[src/rtl/vga_pkg.sv]
// Shared types and widths for the VGA pixel feeder and its FIFO.
package vga_pkg;

    typedef enum logic [1:0] {
        WAIT_SOF = 2'd0,
        ARM      = 2'd1,
        RUN      = 2'd2
    } state_e;

    localparam int PIX_W  = 8;
    localparam int WORD_W = PIX_W + 1;

endpackage

[src/rtl/pixel_fifo.sv]
// Synchronous show-ahead FIFO; head entry is read combinationally.
module pixel_fifo #(
    parameter int DEPTH = 16,
    parameter int WIDTH = 9
) (
    input  logic             clk,
    input  logic             rst_n,
    input  logic             push_i,
    input  logic [WIDTH-1:0] wdata_i,
    input  logic             pop_i,
    output logic [WIDTH-1:0] rdata_o,
    output logic             empty_o,
    output logic             full_o
);
    localparam int AW = $clog2(DEPTH);

    logic [WIDTH-1:0] mem_q [DEPTH];
    logic [AW:0]      wptr_q, wptr_d;
    logic [AW:0]      rptr_q, rptr_d;
    logic             do_push, do_pop;

    // Extra pointer bit distinguishes full from empty when the addresses match.
    assign empty_o = (wptr_q == rptr_q);
    assign full_o  = (wptr_q[AW] != rptr_q[AW]) && (wptr_q[AW-1:0] == rptr_q[AW-1:0]);
    assign do_push = push_i && !full_o;
    assign do_pop  = pop_i && !empty_o;
    assign rdata_o = mem_q[rptr_q[AW-1:0]];

    always_comb begin
        wptr_d = wptr_q;
        rptr_d = rptr_q;
        if (do_push) wptr_d = wptr_q + (AW+1)'(1);
        if (do_pop)  rptr_d = rptr_q + (AW+1)'(1);
    end

    always_ff @(posedge clk) begin
        if (do_push) mem_q[wptr_q[AW-1:0]] <= wdata_i;
    end

    always_ff @(posedge clk or negedge rst_n) begin
        if (!rst_n) begin
            wptr_q <= '0;
            rptr_q <= '0;
        end else begin
            wptr_q <= wptr_d;
            rptr_q <= rptr_d;
        end
    end

endmodule

[src/rtl/vga_pixel_feeder.sv]
// Buffers a valid/ready pixel stream and feeds it to the VGA module,
// locked to the raster via start-of-frame marker and VSYNC.
//
// state    | meaning
// WAIT_SOF | discard words until an SOF word reaches the FIFO head
// ARM      | SOF at head, hold the FIFO until VSYNC is active
// RUN      | locked; one word consumed per displayed pixel
module vga_pixel_feeder
    import vga_pkg::*;
#(
    parameter int               H_ACTIVE   = 8,
    parameter int               V_ACTIVE   = 8,
    parameter int               DEPTH      = 16,
    parameter logic             VSYNC_POL  = 1'b0,
    parameter logic [PIX_W-1:0] FILL_COLOR = 8'h00
) (
    input  logic             CLK,
    input  logic             RESET_N,
    input  logic             CE,
    input  logic             PIXEL_EN,
    input  logic             VSYNC,
    input  logic [PIX_W-1:0] IN_DATA,
    input  logic             IN_SOF,
    input  logic             IN_VALID,
    output logic             IN_READY,
    output logic [PIX_W-1:0] PIXEL,
    output logic             LOCKED,
    output logic             UNDERFLOW,
    output logic             SOF_ERR,
    input  logic             CLR_FLAGS
);
    localparam int                FRAME_PIX = H_ACTIVE * V_ACTIVE;
    localparam int                PCNT_W    = (FRAME_PIX > 1) ? $clog2(FRAME_PIX) : 1;
    localparam logic [PCNT_W-1:0] PCNT_LAST = PCNT_W'(FRAME_PIX - 1);

    state_e            state_q, state_d;
    logic [PCNT_W-1:0] pcnt_q, pcnt_d;
    logic              underflow_q, underflow_d;
    logic              sof_err_q, sof_err_d;
    logic              locked_q;
    logic              uf_set, se_set;

    logic              fifo_push, fifo_pop, fifo_empty, fifo_full;
    logic [WORD_W-1:0] head;
    logic              head_sof;
    logic [PIX_W-1:0]  head_data;
    logic              disp_pop;

    assign fifo_push = IN_VALID && !fifo_full;

    pixel_fifo #(
        .DEPTH (DEPTH),
        .WIDTH (WORD_W)
    ) u_fifo (
        .clk     (CLK),
        .rst_n   (RESET_N),
        .push_i  (fifo_push),
        .wdata_i ({IN_SOF, IN_DATA}),
        .pop_i   (fifo_pop),
        .rdata_o (head),
        .empty_o (fifo_empty),
        .full_o  (fifo_full)
    );

    assign {head_sof, head_data} = head;
    assign disp_pop = CE && PIXEL_EN;

    always_comb begin
        state_d  = state_q;
        pcnt_d   = pcnt_q;
        fifo_pop = 1'b0;
        uf_set   = 1'b0;
        se_set   = 1'b0;
        case (state_q)
            WAIT_SOF: begin
                if (!fifo_empty) begin
                    if (head_sof) state_d  = ARM;
                    else          fifo_pop = 1'b1;
                end
            end
            ARM: begin
                if (VSYNC == VSYNC_POL) begin
                    state_d = RUN;
                    pcnt_d  = '0;
                end
            end
            RUN: begin
                if (disp_pop) begin
                    if (fifo_empty) begin
                        uf_set  = 1'b1;
                        state_d = WAIT_SOF;
                    end else if ((pcnt_q == '0) && !head_sof) begin
                        se_set   = 1'b1;
                        fifo_pop = 1'b1;
                        state_d  = WAIT_SOF;
                    end else if ((pcnt_q != '0) && head_sof) begin
                        // Keep the early SOF word so it can start the next frame.
                        se_set  = 1'b1;
                        state_d = ARM;
                    end else begin
                        fifo_pop = 1'b1;
                        pcnt_d   = (pcnt_q == PCNT_LAST) ? '0 : pcnt_q + PCNT_W'(1);
                    end
                end
            end
            default: state_d = WAIT_SOF;
        endcase
        underflow_d = CLR_FLAGS ? 1'b0 : (underflow_q || uf_set);
        sof_err_d   = CLR_FLAGS ? 1'b0 : (sof_err_q || se_set);
    end

    always_ff @(posedge CLK or negedge RESET_N) begin
        if (!RESET_N) begin
            state_q     <= WAIT_SOF;
            pcnt_q      <= '0;
            underflow_q <= 1'b0;
            sof_err_q   <= 1'b0;
            locked_q    <= 1'b0;
        end else begin
            state_q     <= state_d;
            pcnt_q      <= pcnt_d;
            underflow_q <= underflow_d;
            sof_err_q   <= sof_err_d;
            locked_q    <= (state_d == RUN);
        end
    end

    assign IN_READY  = !fifo_full;
    assign LOCKED    = locked_q;
    assign UNDERFLOW = underflow_q;
    assign SOF_ERR   = sof_err_q;
    assign PIXEL     = ((state_q == RUN) && !fifo_empty) ? head_data : FILL_COLOR;

endmodule

[config.mk]
export PLATFORM = asap7
export DESIGN_NAME = vga_pixel_feeder
export DESIGN_NICKNAME = d
export VERILOG_FILES = /design/src/rtl/vga_pkg.sv /design/src/rtl/pixel_fifo.sv /design/src/rtl/vga_pixel_feeder.sv
export SDC_FILE = /design/constraint.sdc
export NUM_CORES = 1
export LEC_CHECK = 0
export BUFFER_PORTS_ARGS = -buffer_cell BUFx4_ASAP7_75t_R
export CAP_MARGIN = 20
export CORE_MARGIN = 1
export CORE_UTILIZATION = 30
export CORNER = WC
export DETAILED_ROUTE_END_ITERATION = 12
export MAX_ROUTING_LAYER = M5
export REMOVE_ABC_BUFFERS = 1
export SKIP_CTS_REPAIR_TIMING = 1
export SLEW_MARGIN = 20
export SYNTH_ARGS = -nofsm -noshare
export SYNTH_HDL_FRONTEND = slang
export SYNTH_SLANG_ARGS = --single-unit
export TNS_END_PERCENT = 5
[constraint.sdc]
# times in ps, capacitances in fF
create_clock -name CLK -period 540 [get_ports CLK]
set_input_delay 27 -clock CLK [delete_from_list [all_inputs] [get_ports CLK]]
set_output_delay 27 -clock CLK [all_outputs]
set_load 5 [all_outputs]
Word-level counts from Yosys, hierarchy flattened
Memories as Yosys holds them, arrays and structs flattened.
Index checks and enable logic that the tools add are counted.

word-level totals
  output and inout port bits = 12
  memories kept = 1
  bits in writable memories = 144
  register bits after elaboration = 21
  input bits = 16
  logic and storage cells = 76

memories
  name          depth  width  rd ports  clocked after Yosys merged registers in  wr ports  line              RTL
  u_fifo.mem_q  16     9      1         0                                        1         pixel_fifo.sv:17  logic [WIDTH-1:0] mem_q [DEPTH];

cells by class
  reduce and logical (&&, ||, !) cells = 18
  mux-type cells = 35
  add/sub/neg operators = 3
  equal/unequal tests = 12

operators by type and width
  operator                                                          number
  6-bit two-way mux                                                 6
  1-bit two-way mux                                                 18
  2-bit two-way mux                                                 7
  6-bit case mux with 2 select lines                                1
  5-bit by 1-bit adder with 5-bit output (second input constant)    2
  2-bit inequality test (second input constant)                     5
  1-bit logical AND                                                 8
  8-bit two-way mux                                                 1
  6-bit by 1-bit adder with 6-bit output (second input constant)    1
  6-bit == test (second input constant)                             1
  6-bit zero test                                                   1
  2-bit case mux with 3 select lines                                1
  6-bit AND reduction                                               1
  6-bit nonzero test                                                1
  5-bit == test                                                     1
  2-bit == test (second input constant)                             2
  4-bit == test                                                     1
  1-bit zero test                                                   3
  2-bit by 1-bit == test with 1-bit output (second input constant)  1
  2-bit zero test                                                   1
  1-bit logical OR                                                  2
  1-bit case mux with 2 select lines                                1
  2-bit nonzero test                                                1
  1-bit inequality test                                             1

Depth between registers and ports, before layout
Gate-level depths: netlist of run 1.

  depth in word-level cells = 9
  gate-level depth with buffers = 11
  mapped depth without buffers = 6

By module
From an unflattened synthesis of run 1, not the netlist that was laid out.

second synthesis, totals
  cell total of the unflattened synthesis = 923
  area total of the unflattened synthesis = 120.052 µm²

modules (own cells, without submodules)
  module            sequential area each (µm²)  cells each  instances  area an instance (µm²)
  pixel_fifo        45.781                      838         1          109.321
  vga_pixel_feeder  3.791                       85          1          10.731

Least setup slack after synthesis of run 1
Ideal clock, no wire load.

  path type = register -> register
  start point = register u_fifo.rptr_q[2]
  end point = memory u_fifo.mem_q[0][0]
  setup slack = 32.7 ps
  library setup time = 28.3 ps
  arrival = 479.0 ps
  clock period less this slack = 507.3 ps
  required time = 511.7 ps
  path buffers = 5
  stages on the path, launching flop included = 11
  cell sequence = DFFASRHQNx1 > BUFx12f > XOR2x1 > OR5x1 > BUFx6f > NAND2x2 > BUFx6f > OR4x1 > BUFx6f > BUFx12f > OA21x2

between the ends
  longest elaborated chain between the ends = 7

ends and longest elaborated chain
  element                                      line                    RTL
  from (decl)                                  pixel_fifo.sv:19        logic [AW:0] rptr_q, rptr_d;
  from (signal assigned)                       pixel_fifo.sv:46        rptr_q <= rptr_d;
  4-bit == test (*)                            pixel_fifo.sv:24        assign full_o = (wptr_q[AW] != rptr_q[AW]) && (wptr_q[AW-1:0] == rptr_q[AW-1:0]);
  1-bit logical AND (*)                        pixel_fifo.sv:24
  1-bit zero test (*)                          n/a
  via IN_READY                                 vga_pixel_feeder.sv:25  output logic IN_READY,
  1-bit logical AND                            vga_pixel_feeder.sv:49  assign fifo_push = IN_VALID && !fifo_full;
  1-bit logical AND (*)                        pixel_fifo.sv:25        assign do_push = push_i && !full_o;
  1-bit two-way mux (*)                        pixel_fifo.sv:37        if (do_push) mem_q[wptr_q[AW-1:0]] <= wdata_i;
  1-bit two-way mux (not written as such) (*)  pixel_fifo.sv:37
  to (decl)                                    pixel_fifo.sv:17

The timed path passes the listed nets; every way through them passes the cells marked *.

Final worst setup path of run 1
  start point = register u_fifo.rptr_q[0]
  end point = output port PIXEL[4]

between the ends
  longest elaborated chain between the ends = 4
  elaborated cells on any way between the ends = 5
  those cells by class = eq/ne (1); mux (1); reduce/logical (2); memory (1)

ends and longest elaborated chain
  element                                                                    line                     RTL
  parallel branches: the longest is 3 deep, another holds memory 16 x 9 bit  n/a
  8-bit two-way mux (*)                                                      vga_pixel_feeder.sv:132  assign PIXEL = ((state_q == RUN) && !fifo_empty) ? head_data : FILL_COLOR;
  to (decl)                                                                  vga_pixel_feeder.sv:26   output logic [PIX_W-1:0] PIXEL,

Mark *: on every way between the ends.

==> results.md, run 1 <==
Status:
- The flow ran to the end, but the final reports show violations.
- The checks that failed: negative setup slack.

Placed design:
- Including well taps, the total number of placed cells is 1,095.
- Routability-driven placement finished with a final weighted congestion of 0.591.
- The detailed placer's ending HPWL is 1560 µm.
- Input and output buffers added on the ports amount to 27.
- Before CTS, the worst setup slack after placement is 16.1 ps.

Power:
- The power density relative to cell area is 12,500 mW/mm².
- For this design the static power due to leakage is 1540 nW.
- VDD sags by at most 3.55 mV.

Final layout:
- The post-layout net count is 1,029.
- The number of antenna diodes in the final layout is 0.
- Fill cells in the final layout number 1,890.
- The non-filler instance count after layout is 1,176.
- The final cell utilization of the core is 33.6%.
- The post-route netlist has 41.9% of its cells at a drive strength greater than 1.
- The signed area change from the synthesized netlist to the final layout is 10.7%.

Routing:
- The overall via count from detail_route is 8,365.
- Once detail routing completed, the nets flagged for antenna violations numbered 0.
- The routed design has 2450 µm of wire.
- The detailed router finished its first iteration with 165 violations.
- For this run, design rule violations remaining after detail routing come to 0.
- The average wire per standard cell is 2.08 µm.
- The number of vias per cell after detailed routing is 7.11.
- The number of optimization iterations in the first detailed-route pass is 4.

Worst hold path:
- The worst hold path belongs to the class primary input to flip-flop.
- The hold-critical path endpoint is u_fifo.wptr_q[0]$_DFFE_PN0P_.
- The worst hold path passes through 4 cells.
- The worst min-delay path startpoint is IN_VALID.

Timing:
- The share of the cycle needed by the critical path after routing is 110%.
- Setup repair after global routing could not meet its margin everywhere.
- The hold slack is 7.57 ps.
- The number of hold violations in the final report is 0.
- For this run, the top clock speed supported by timing is 1680 MHz.
- Headroom to the max-slew limit came out at 57.0%.
- The worst-case clock skew is 7.33 ps.
- The post-route minimum period is 595 ps.
- The max-slew violation count is 0.
- In the post-route analysis, the smallest setup slack over all paths is -55.4 ps.
- The total setup violations reported at the end of the flow is 8.
- The transition time of the tightest slew-check pin is 138 ps.

Yosys:
- The number of instances in the synthesized netlist is 943.
- The count of unique library cells instantiated by Yosys is 36.
- The synthesized design contains 164 register bits.
- The most frequently used flop master after synthesis is DFFHQNx1_ASAP7_75t_R.
- The cell taking the most area after synthesis is DFFHQNx1_ASAP7_75t_R.
- NAND2x1_ASAP7_75t_R is the most common cell in the netlist.
- Yosys attributes the largest share of cell area to DFFHQNx1_ASAP7_75t_R, NAND2x1_ASAP7_75t_R, OA21x2_ASAP7_75t_R, OA211x2_ASAP7_75t_R, DFFASRHQNx1_ASAP7_75t_R.
- The share of synthesized cell area in full adder, half adder and majority cells is 0%.
- The proportion of netlist area held by the largest area contributor is 33.6%.
- The simple-gate portion of the synthesized area is 24.0%.
- A synthesized cell averages 0.133 µm².
- The complex-gate fraction of the synthesized area is 23.9%.
- After synthesis, the largest family of logic cells by area is simple AND/OR/NAND/NOR gates.
- In the synthesized netlist the async set-or-reset flop fraction comes to 12.2%.
- After synthesis the cells add up to 125 µm².
- In the synthesized netlist, the cells that appear most often are NAND2x1_ASAP7_75t_R, OA21x2_ASAP7_75t_R, DFFHQNx1_ASAP7_75t_R.
- The xor and xnor fraction of the mapped netlist area is 2.10%.
- For this run, the register share of the synthesized area comes to 39.6%.
- The number of synthesis warnings is 1.

Global routing:
- Global routing consumed, on the M3 layer, 10.5% of the routing resources.
- Global routing used 7.59% of the available tracks across all layers.
- The total overflow reported by the global router is 0.
- The global routing usage on M4 is 1.96%.
- Entering global routing, the biggest net connects 47 pins.
- The via count of the first global-routing pass is 7,148.
- M2 is the most crowded layer.
- The wire length of the first global-routing pass is 3740 µm.
- For this run, global-route usage on M2 was measured as 15.0%.

Floorplan:
- The core area is 412 µm².
- The floorplan has 75 rows.
- The overall die width is 22.4 µm.
- The total I/O pin count is 28.
- Once the floorplan was initialized, standard cells occupied 30.3% of the core.
- The die area is 502 µm².
- The die is 22.4 µm tall.

Setup path:
- In this run the critical register-to-register path is launched from u_fifo.rptr_q[0]$_DFFE_PN0P_.
- The register-to-register path setup slack is 5 ps.
- The count of cells along the worst register-to-register path is 9.
- The worst setup path is captured at an output pin.
- The arrival time at the worst endpoint is 568 ps.
- The nature of the critical path startpoint is a flip-flop.
- The kind of critical path is flip-flop to output pin.
- Of all nets on the critical path, the largest fanout is 9.
- The endpoint of the worst register-to-register path is pcnt_q[1]$_DFFE_PN0P_.
- For the worst setup path, the data required time is 513 ps.

Clock tree:
- CTS saw 164 sinks.
- The largest buffer count on any clock path is 2.
- CTS placed an instance of BUFx4_ASAP7_75t_R at the clock tree root.
- The total clock buffers created by CTS is 17.
- The register clock-pin slew on the reported worst setup and hold paths is 24 ps.
- Clock latency on the worst-skew pair, taken at its later pin, is 128 ps.
- The number of H-tree branching levels is 4.
- The TritonCTS clock tree is done.

Run:
- The max-capacitance violation count is 0.
[routing by layer]
metal / wire length, µm / vias up
M1: - / 3274
M2: 1150 / 4714
M3: 1110 / 339
M4: 163 / 38
M5: 27 / 0
M6: 0 / 0
M7: 0 / -
[area by class of cell]
| cell class | instances | area [µm²] | share of cell area (%) |
|---|---|---|---|
| clock buffer | 26 | 4.78 | 3.46 |
| clock inverter | 6 | 1.08 | 0.780 |
| inverter | 80 | 3.65 | 2.63 |
| multi-input combinational | 612 | 62.5 | 45.2 |
| sequential | 164 | 49.6 | 35.8 |
| tap | 150 | 4.37 | 3.16 |
| tie | 20 | 0.875 | 0.632 |
| timing repair buffer | 118 | 11.5 | 8.31 |
[logic make-up after synthesis]
logic type / count (synthesis)
flops: 164
buf+inv: 166
compound gates: 265
xor+xnor: 16
simple gates: 331
other cells: 1
[sequential cells by signal, summed over array words and instances, names as in the netlist]
signal / cells
UNDERFLOW: 1
u_fifo.rptr_q: 5
SOF_ERR: 1
u_fifo.mem_q: 144
pcnt_q: 6
u_fifo.wptr_q: 5
LOCKED: 1
state_q: 1
[layout by cell type (no fill, tap or decap), types with 3 or more instances in the layout]
cell type	count
OR4x1_ASAP7_75t_R	13
BUFx2_ASAP7_75t_R	67
NAND2x2_ASAP7_75t_R	9
TIEHIx1_ASAP7_75t_R	20
BUFx3_ASAP7_75t_R	4
BUFx5_ASAP7_75t_R	4
AO21x1_ASAP7_75t_R	13
XNOR2x2_ASAP7_75t_R	9
OR5x1_ASAP7_75t_R	5
OR2x2_ASAP7_75t_R	5
INVx2_ASAP7_75t_R	3
XOR2x1_ASAP7_75t_R	4
AO211x2_ASAP7_75t_R	8
DFFASRHQNx1_ASAP7_75t_R	20
AND4x1_ASAP7_75t_R	4
OR3x1_ASAP7_75t_R	38
AOI211x1_ASAP7_75t_R	8
OAI21x1_ASAP7_75t_R	3
AND3x1_ASAP7_75t_R	20
DFFHQNx1_ASAP7_75t_R	144
BUFx4f_ASAP7_75t_R	12
OA21x2_ASAP7_75t_R	154
AO32x1_ASAP7_75t_R	5
OA211x2_ASAP7_75t_R	66
BUFx10_ASAP7_75t_R	19
NAND2x1_ASAP7_75t_R	209
INVx5_ASAP7_75t_R	4
NOR2x1_ASAP7_75t_R	9
BUFx6f_ASAP7_75t_R	11
AND2x2_ASAP7_75t_R	15
BUFx4_ASAP7_75t_R	22
INVx1_ASAP7_75t_R	76
XOR2x2_ASAP7_75t_R	3
[power by group]
part,switching (W),leakage (nW),internal [W]
clock,0.000111,108,0.000148
sequential,0.000105,517,0.000523
combinational,0.000369,912,0.000477
[how the worst max path moves through the flow]
stage                                 startpoint                      endpoint  slack, ps  cells past startpoint
detailed placement  u_fifo.rptr_q[2]$_DFFE_PN0P_  u_fifo.mem_q[7][5]$_DFFE_PP_         16                      6
global placement    u_fifo.rptr_q[2]$_DFFE_PN0P_  u_fifo.mem_q[7][2]$_DFFE_PP_         18                      6
finish              u_fifo.rptr_q[0]$_DFFE_PN0P_                      PIXEL[4]        -55                      6
global route        u_fifo.rptr_q[1]$_DFFE_PN0P_                      PIXEL[4]        -79                      8
floorplan           u_fifo.rptr_q[0]$_DFFE_PN0P_                      PIXEL[4]       -632                      5
CTS                 u_fifo.rptr_q[0]$_DFFE_PN0P_                      PIXEL[0]       -119                      8
[critical path: stages, from the launching register on]
cell and delay (ps):
DFFASRHQNx1_ASAP7_75t_R 105, BUFx2_ASAP7_75t_R 44, XOR2x1_ASAP7_75t_R 40, OR5x2_ASAP7_75t_R 113, AND2x4_ASAP7_75t_R 51, OA21x2_ASAP7_75t_R 35, BUFx4_ASAP7_75t_R 49
[through the flow]
step	instance area [µm²]	setup TNS [ps]	total power, W
finish	138	-389	0.00174
global route	138	-587	0.00180
CTS	133	-929	0.00170
detailed placement	127	0	0.00144
global placement	127	0	0.00144
floorplan	116	-99731	0.00133
No activity file was read; power rests on OpenSTA's default activity.
==> run 2: changes to the inputs <==
==> constraint.sdc (replaced) <==
# times in ps, capacitances in fF
create_clock -name CLK -period 480 [get_ports CLK]
set_input_delay 48 -clock CLK [delete_from_list [all_inputs] [get_ports CLK]]
set_output_delay 48 -clock CLK [all_outputs]
set_load 5 [all_outputs]
==> run 2 against run 1 <==
- the run still ends with negative setup slack unresolved
- register-to-register slack got worse by 110 ps
- clock power increased by 29%
- non-clock buffer count up 6
- sequential share of layout area fell by 1.2 points
- worst hold slack better by 0.81 ps
- combinational power rose by 22%
- critical path depth grew 3
- critical path type unchanged
- critical endpoint is now PIXEL[2]
==> results.md, run 2 (synthesis results as in run 1) <==
Status:
- The run finished, with violations left.
- The checks that failed: negative setup slack.

Setup path:
- The longest individual stage delay on the worst path came to 102 ps (-11 ps).
- The slowest cell on the critical path is DFFASRHQNx1_ASAP7_75t_R.
- The count of cells along the worst register-to-register path was 11 (+2).
- The worst setup path is launched from a flip-flop.
- The required time of the worst setup path came to 432 ps (-81 ps).
- The arrival time at the worst endpoint came to 562 ps (-7 ps).
- The worst reg2reg path startpoint is u_fifo.rptr_q[0]$_DFFE_PN0P_.
- The critical path is of the flip-flop to output pin type.
- The critical path endpoint category is an output pin.
- The critical-path maximum fanout was 8 (-1).
- On the critical path the largest part of the delay comes from buffers and inverters.
- The register-to-register path setup slack is -108 ps (-113 ps).
- The endpoint identified for the worst register-to-register timing path is pcnt_q[1]$_DFFE_PN0P_.
- Traced cell by cell, the critical path runs through BUFx6f -> BUFx12f -> BUFx12f -> NAND2x1 -> OA211x2 -> OR3x1 -> AND3x1 -> OA21x2 -> BUFx6f.
- The sum of buffers and inverters on the critical path was 4 (+2).

Run:
- The max-capacitance violation count is 0 (unchanged).

Final layout:
- The number of flip-flops under the largest register name is 144 (unchanged).
- The top cell types in the final layout, fill and taps aside, are NAND2x1_ASAP7_75t_R, OA21x2_ASAP7_75t_R, DFFHQNx1_ASAP7_75t_R.
- The count of antenna diodes in the layout is 0 (unchanged).
- The number of fillers in the final layout is 1,861 (-1.5%).
- The non-filler instance count after layout came to 1,182 (+0.51%).
- The commonest non-fill, non-tap cell in the layout is NAND2x1_ASAP7_75t_R.
- The proportion of layout cells with a drive suffix above 1 came to 42.1% (+0.14 points).
- The final cell utilization of the core is 34.8% (+1.2 points).
- Compared with the post-synthesis result, the final layout area differs by 14.6%.
- The post-layout net count is 1,035 (+0.58%).

Placed design:
- The number of instances in the placed design is 1,115 (+1.8%).
- The pre-CTS setup slack came to -25.9 ps (-42.0 ps).
- The number of input and output port buffers inserted is 27 (unchanged).
- The weighted congestion at the end of routability-driven global placement came to 0.592 (+0.17%).
- The detailed placer's ending HPWL is 1650 µm (+5.9%).

Routing:
- The overall via count from detail_route was 8,410 (+0.54%).
- The total wirelength of the detailed-routed design is 2570 µm (+5.0%).
- The remaining number of nets flagged by the antenna check after routing is 0 (unchanged).
- The number of vias per cell after detailed routing was 7.12 (about the same).
- The detailed-route DRC error count came to 0 (unchanged).
- The average wire per standard cell is 2.18 µm (+4.4%).
- The number of optimization iterations in the first detailed-route pass is 4 (unchanged).
- The iteration-0 DRC count of the detailed router is 299 (+81%).

Timing:
- The total negative slack was -4379 ps (-3990 ps).
- The total setup violations reported at the end of the flow is 168 (+160).
- The worst slew margin relative to its limit was 56.1% (-0.84 points).
- The achievable clock frequency is 1640 MHz.
- The routed design could run at a clock period as short as 609 ps.
- The number of hold violations in the final report was 0 (unchanged).
- The worst-case clock skew is 8.39 ps (+1.06 ps).
- Setup repair after global routing could not meet its margin everywhere.
- The transition time of the tightest slew-check pin is 140 ps (+2.70 ps).
- After layout, the worst path uses 127% of the clock period.
- The max-slew violation count came to 0 (unchanged).
- The post-layout worst setup margin is -129 ps (-74.1 ps).

Global routing:
- The total routing resource utilization after global routing is 7.73% (+0.14 points).
- The total overflow reported by the global router is 0 (unchanged).
- The pin count of the biggest net entering global routing is 32 (-32%).
- The wire length of the first global-routing pass was 3840 µm (+2.8%).
- The via count of the first global-routing pass was 7,419 (+3.8%).

Floorplan:
- The core area came to 412 µm² (unchanged).
- The number of core rows was 75 (unchanged).
- The overall die width was 22.4 µm (unchanged).
- The starting density of the core came to 30.3% (unchanged).
- The total I/O pin count is 28 (unchanged).
- The die area is 502 µm² (unchanged).
- The die height is 22.4 µm (unchanged).

Clock tree:
- The total clock buffers created by CTS is 17 (unchanged).
- The later-pin clock latency in the skew report came to 127 ps (about the same).
- The largest buffer count on any clock path is 2 (unchanged).
- The TritonCTS clock tree is done.
- The root buffer cell is BUFx4_ASAP7_75t_R.
- The clock sink total came to 164 (unchanged).
- The register clock-pin slew on the reported worst setup and hold paths was 28 ps (+4 ps).
- The number of H-tree branching levels is 4 (unchanged).

Worst hold path:
- For hold timing, the worst endpoint is UNDERFLOW$_DFF_PN0_.
- The hold-critical path depth is 5 (+1).
- The worst min-delay path startpoint is CLR_FLAGS.
- The min-delay analysis places its worst path in the category primary input to flip-flop.

Power:
- The power density relative to cell area is 14,400 mW/mm² (+15%).
- The worst-case vdd ir drop was 5.04 mV (+42%).
- The leakage power of the design is 1650 nW (+7.6%).
[run 2: cell type report]
class                      count  area [µm²]  share of cell area [%]
tap                          150        4.37                    3.05
timing repair buffer         124        14.7                    10.3
sequential                   164        49.6                    34.6
multi-input combinational    612        62.5                    43.6
inverter                      80        3.62                    2.52
clock buffer                  21        4.88                    3.41
clock inverter                11        2.73                    1.90
tie                           20       0.875                   0.610
[run 2: tightest hold or removal path, delay by kind of cell]
kind / cells / cell delay, ps
buffers and inverters: 4 / 99
AOI/OAI and AO/OA: 1 / 12
[run 2: per-layer routing]
layer / wire length (µm) / track usage, %
M4: 155 / 1.32
M6: 0 / -
M3: 1210 / 11.3
M7: 0 / -
M2: 1180 / 15.2
M5: 22 / 1.10
[run 2: how the worst max path moves through the flow]
stage                                 startpoint                            to  slack (ps)  depth (start not counted)
global route        u_fifo.rptr_q[0]$_DFFE_PN0P_                      PIXEL[2]        -144                          9
global placement    u_fifo.rptr_q[2]$_DFFE_PN0P_  u_fifo.mem_q[7][6]$_DFFE_PP_         -19                          7
CTS                 u_fifo.rptr_q[0]$_DFFE_PN0P_                      PIXEL[1]        -160                          8
finish              u_fifo.rptr_q[0]$_DFFE_PN0P_                      PIXEL[2]        -129                          9
floorplan           u_fifo.rptr_q[0]$_DFFE_PN0P_                      PIXEL[4]        -713                          5
detailed placement  u_fifo.rptr_q[0]$_DFFE_PN0P_         pcnt_q[1]$_DFFE_PN0P_         -26                          8
[run 2: where the power goes]
group	leakage [nW]	switching (W)	internal, W
Clock	128	0.000148	0.000186
Combinational	1010	0.000436	0.000591
Sequential	517	0.000115	0.000588
Total	1650	0.000699	0.00136
[run 2: metrics by stage]
| stage | area, µm² | total power (W) | hold WS [ps] |
|---|---|---|---|
| after floorplan | 116 | 0.00148 | 19.8 |
| after global placement | 130 | 0.00164 | 67.2 |
| after detailed placement | 130 | 0.00165 | 67.6 |
| after CTS | 138 | 0.00198 | -74.0 |
| after global routing | 143 | 0.00214 | 4.34 |
| final | 143 | 0.00206 | 8.37 |
==> run 3: changes to the inputs <==
- CELL_PAD_IN_SITES_DETAIL_PLACEMENT: unset -> 1
- CELL_PAD_IN_SITES_GLOBAL_PLACEMENT: unset -> 1
- PLACE_DENSITY_LB_ADDON: unset -> 0.1
==> run 3 against run 2 <==
- the flow still finishes with violations (negative setup slack)
- count of clock-buffer cells in the layout increased by 3
- first-iteration DRC count decreased by 55%
- non-clock buffer count is 17 higher
- cell count is 1.4% higher
- total power up 0.38%
- routed wire length up 19%
- critical path depth did not move
- clock skew down 0.99 ps
- global-route usage increased by 1.6 points
- worst hold slack improved by 2.1 ps
- critical path type unchanged
==> results.md, run 3 (synthesis results as in run 1) <==
Routing:
- The M4 routed wirelength is 88 µm (-43%).
- The overall via count from detail_route came to 8,248 (-1.9%).
- The iteration-0 DRC count of the detailed router is 136 (-55%).
- The total M3 wirelength after detailed routing is 1530 µm (+26%).
- The wire length on M2 came to 1400 µm (+19%).
- The total wirelength of the detailed-routed design is 3070 µm (+19%).
- The number of optimization iterations in the first detailed-route pass is 3 (-1).
- The remaining number of nets flagged by the antenna check after routing is 0 (unchanged).
- The number of vias per cell after detailed routing is 6.88 (-3.3%).
- The detailed-route DRC error count is 0 (unchanged).
- The average wire per standard cell came to 2.56 µm (+18%).

Status:
- The run finished, with violations left.
- The final reports fail on negative setup slack.

Final layout:
- The proportion of layout cells with a drive suffix above 1 was 43.4% (+1.3 points).
- The final instance area was 144 µm² (+0.21%).
- The signed area change from the synthesized netlist to the final layout is 14.9%.
- The count of antenna diodes in the layout is 0 (unchanged).
- The number of flip-flops under the largest register name is 144 (unchanged).
- The number of fillers in the final layout came to 2,303 (+24%).
- The post-layout net count came to 1,052 (+1.6%).
- The non-filler instance count after layout came to 1,199 (+1.4%).
- The commonest non-fill, non-tap cell in the layout is NAND2x1_ASAP7_75t_R.
- The top cell types in the final layout, fill and taps aside, are NAND2x1_ASAP7_75t_R, OA21x2_ASAP7_75t_R, DFFHQNx1_ASAP7_75t_R.

Setup path:
- The most numerous cell on the critical path is BUFx12f_ASAP7_75t_R.
- The slowest stage of the critical path belongs to the cell DFFASRHQNx1_ASAP7_75t_R.
- The critical path is of the flip-flop to output pin type.
- The worst setup path is launched from a flip-flop.
- The startpoint identified for the worst register-to-register timing path is u_fifo.rptr_q[0]$_DFFE_PN0P_.
- The critical path goes through BUFx6f -> BUFx12f -> INVx4 -> BUFx12f -> OA211x2 -> OR3x1 -> AND3x1 -> OA21x2 -> BUFx4f.
- The total stage count of the critical path is 9 (unchanged).
- The arrival time at the worst endpoint is 572 ps (+11 ps).
- The longest individual stage delay on the worst path is 110 ps (+8 ps).
- The source of the critical timing path is u_fifo.rptr_q[0]$_DFFE_PN0P_.
- The critical path endpoint category is an output pin.
- Broken down by cell family, the worst path's largest delay share belongs to buffers and inverters.
- The required time of the worst setup path was 432 ps (about the same).
- The critical-path maximum fanout was 13 (+5).
- The count of cells along the worst register-to-register path is 10 (-1).
- The sum of buffers and inverters on the critical path was 5 (+1).

Clock tree:
- The root buffer cell is BUFx4_ASAP7_75t_R.
- The later-pin clock latency in the skew report is 134 ps (+6 ps).
- The TritonCTS clock tree is done.
- The largest buffer count on any clock path is 2 (unchanged).
- The number of H-tree branching levels is 4 (unchanged).
- The total clock buffers created by CTS is 17 (unchanged).
- The register clock-pin slew on the reported worst setup and hold paths is 26 ps (-2 ps).
- The clock sink total is 164 (unchanged).

Timing:
- The transition time of the tightest slew-check pin is 148 ps (+7.64 ps).
- The hold slack is 10.4 ps (+2.07 ps).
- The share of the cycle needed by the critical path after routing is 129% (+2.2 points).
- The number of hold violations in the final report is 0 (unchanged).
- Setup repair after global routing could not meet its margin everywhere.
- The max-slew violation count is 0 (unchanged).
- The total setup violations reported at the end of the flow came to 167 (-0.60%).
- The post-route minimum period came to 620 ps (+10.6 ps).
- The worst-case clock skew is 7.40 ps (-0.988 ps).
- The post-layout worst setup margin was -140 ps (-10.6 ps).
- The achievable clock frequency came to 1610 MHz (-1.7%).
- The worst slew margin relative to its limit came to 53.7% (-2.4 points).

Placed design:
- The number of input and output port buffers inserted is 27 (unchanged).
- The weighted congestion at the end of routability-driven global placement is 0.570 (-3.7%).
- The detailed placer's ending HPWL is 1900 µm (+16%).
- The pre-CTS setup slack is -27.6 ps (-1.74 ps).
- The placed cell area is 131 µm² (+0.28%).
- The number of instances in the placed design is 1,117 (+0.18%).

Global routing:
- The total overflow reported by the global router is 0 (unchanged).
- The via count of the first global-routing pass is 7,519 (+1.3%).
- The wire length of the first global-routing pass came to 4320 µm (+12%).
- The pin count of the biggest net entering global routing is 27 (-16%).
- The total routing resource utilization after global routing is 9.29% (+1.6 points).

Power:
- The share of power burned in the clock network came to 16.2% (about the same).
- The internal portion of total power came to 0.00137 W (+0.78%).
- The worst-case vdd ir drop is 3.12 mV (-38%).
- The share of power burned in combinational logic is 49.8% (about the same).
- The power density relative to cell area is 14,400 mW/mm² (+0.17%).
- The total power came to 0.00207 W (+0.38%).
- The leakage power of the design is 1650 nW (about the same).
- The switching component of the power is 0.000696 W (-0.40%).
- The share of power burned in registers is 34.1% (about the same).
- The fraction of power spent switching nets came to 33.6% (-0.26 points).

Run:
- The max-capacitance violation count is 0 (unchanged).

Floorplan:
- The number of core rows came to 75 (unchanged).
- The total I/O pin count was 28 (unchanged).
- The starting density of the core is 30.3% (unchanged).
- The core area came to 412 µm² (unchanged).
- The die height is 22.4 µm (unchanged).
- The die area came to 502 µm² (unchanged).
- The overall die width came to 22.4 µm (unchanged).

Worst hold path:
- The worst hold path class is primary input to async pin.
run 3: cell count changes in the layout (fill, tap and decap cells not counted), moves of 4 or more:
cell,change
NAND2x2_ASAP7_75t_R,+4
BUFx12f_ASAP7_75t_R,-5
BUFx10_ASAP7_75t_R,+4
BUFx4f_ASAP7_75t_R,+4
NAND2x1_ASAP7_75t_R,-4
BUFx2_ASAP7_75t_R,+16
run 3: layout make-up:
cell class	instances	area, µm²	area share [%]
clock inverter	8	1.46	1.02
sequential	164	49.6	34.5
multi-input combinational	612	62.8	43.7
clock buffer	24	5.47	3.81
tie	20	0.875	0.609
tap	150	4.37	3.05
inverter	80	3.57	2.49
timing repair buffer	141	15.6	10.8
run 3: metal layers:
metal / up-vias / share of wire [%] / track usage [%]
M7: - / 0 / -
M6: 0 / 0 / -
M5: 0 / 1.5 / 1.99
M4: 30 / 2.9 / 2.06
M3: 135 / 50 / 14.2
M2: 4765 / 46 / 16.5
M1: 3318 / - / -
run 3: final timing paths:
check	slack (ps)	to
min reg2reg	85	SOF_ERR$_DFF_PN0_
max in group asynchronous	419	u_fifo.wptr_q[3]$_DFFE_PN0P_
min in group CLK	14	u_fifo.mem_q[14][0]$_DFFE_PP_
max	-140	PIXEL[0]
max reg2reg	-79	pcnt_q[1]$_DFFE_PN0P_
min	10	pcnt_q[0]$_DFFE_PN0P_
run 3: worst register-to-register path, stage delays in order (launching register included):
cell	delay, ps
DFFASRHQNx1_ASAP7_75t_R	116
BUFx6f_ASAP7_75t_R	43
BUFx12f_ASAP7_75t_R	31
BUFx2_ASAP7_75t_R	32
BUFx2_ASAP7_75t_R	30
AND2x2_ASAP7_75t_R	33
AO211x2_ASAP7_75t_R	35
AO33x2_ASAP7_75t_R	66
OR3x1_ASAP7_75t_R	65
AO221x1_ASAP7_75t_R	52
AO32x1_ASAP7_75t_R	45
run 3: power by group through the flow:
stage               Combinational (W)  Sequential (W)  Clock (W)
detailed placement           0.000963        0.000716          0
floorplan                    0.000713        0.000765          0
CTS                          0.000967        0.000706   0.000343
global route                  0.00109        0.000716   0.000355
global placement             0.000962        0.000717          0
finish                        0.00103        0.000706   0.000336
run 3: stage by stage:
| stage | setup TNS (ps) | util, % |
|---|---|---|
| 2_1_floorplan | -110300 | - |
| 3_3_place_gp | -1360 | 31.7 |
| 3_5_place_dp | -1395 | 31.7 |
| 4_1_cts | -3200 | 33.4 |
| 5_1_grt | -7482 | 34.8 |
| 6_report | -4736 | 34.8 |
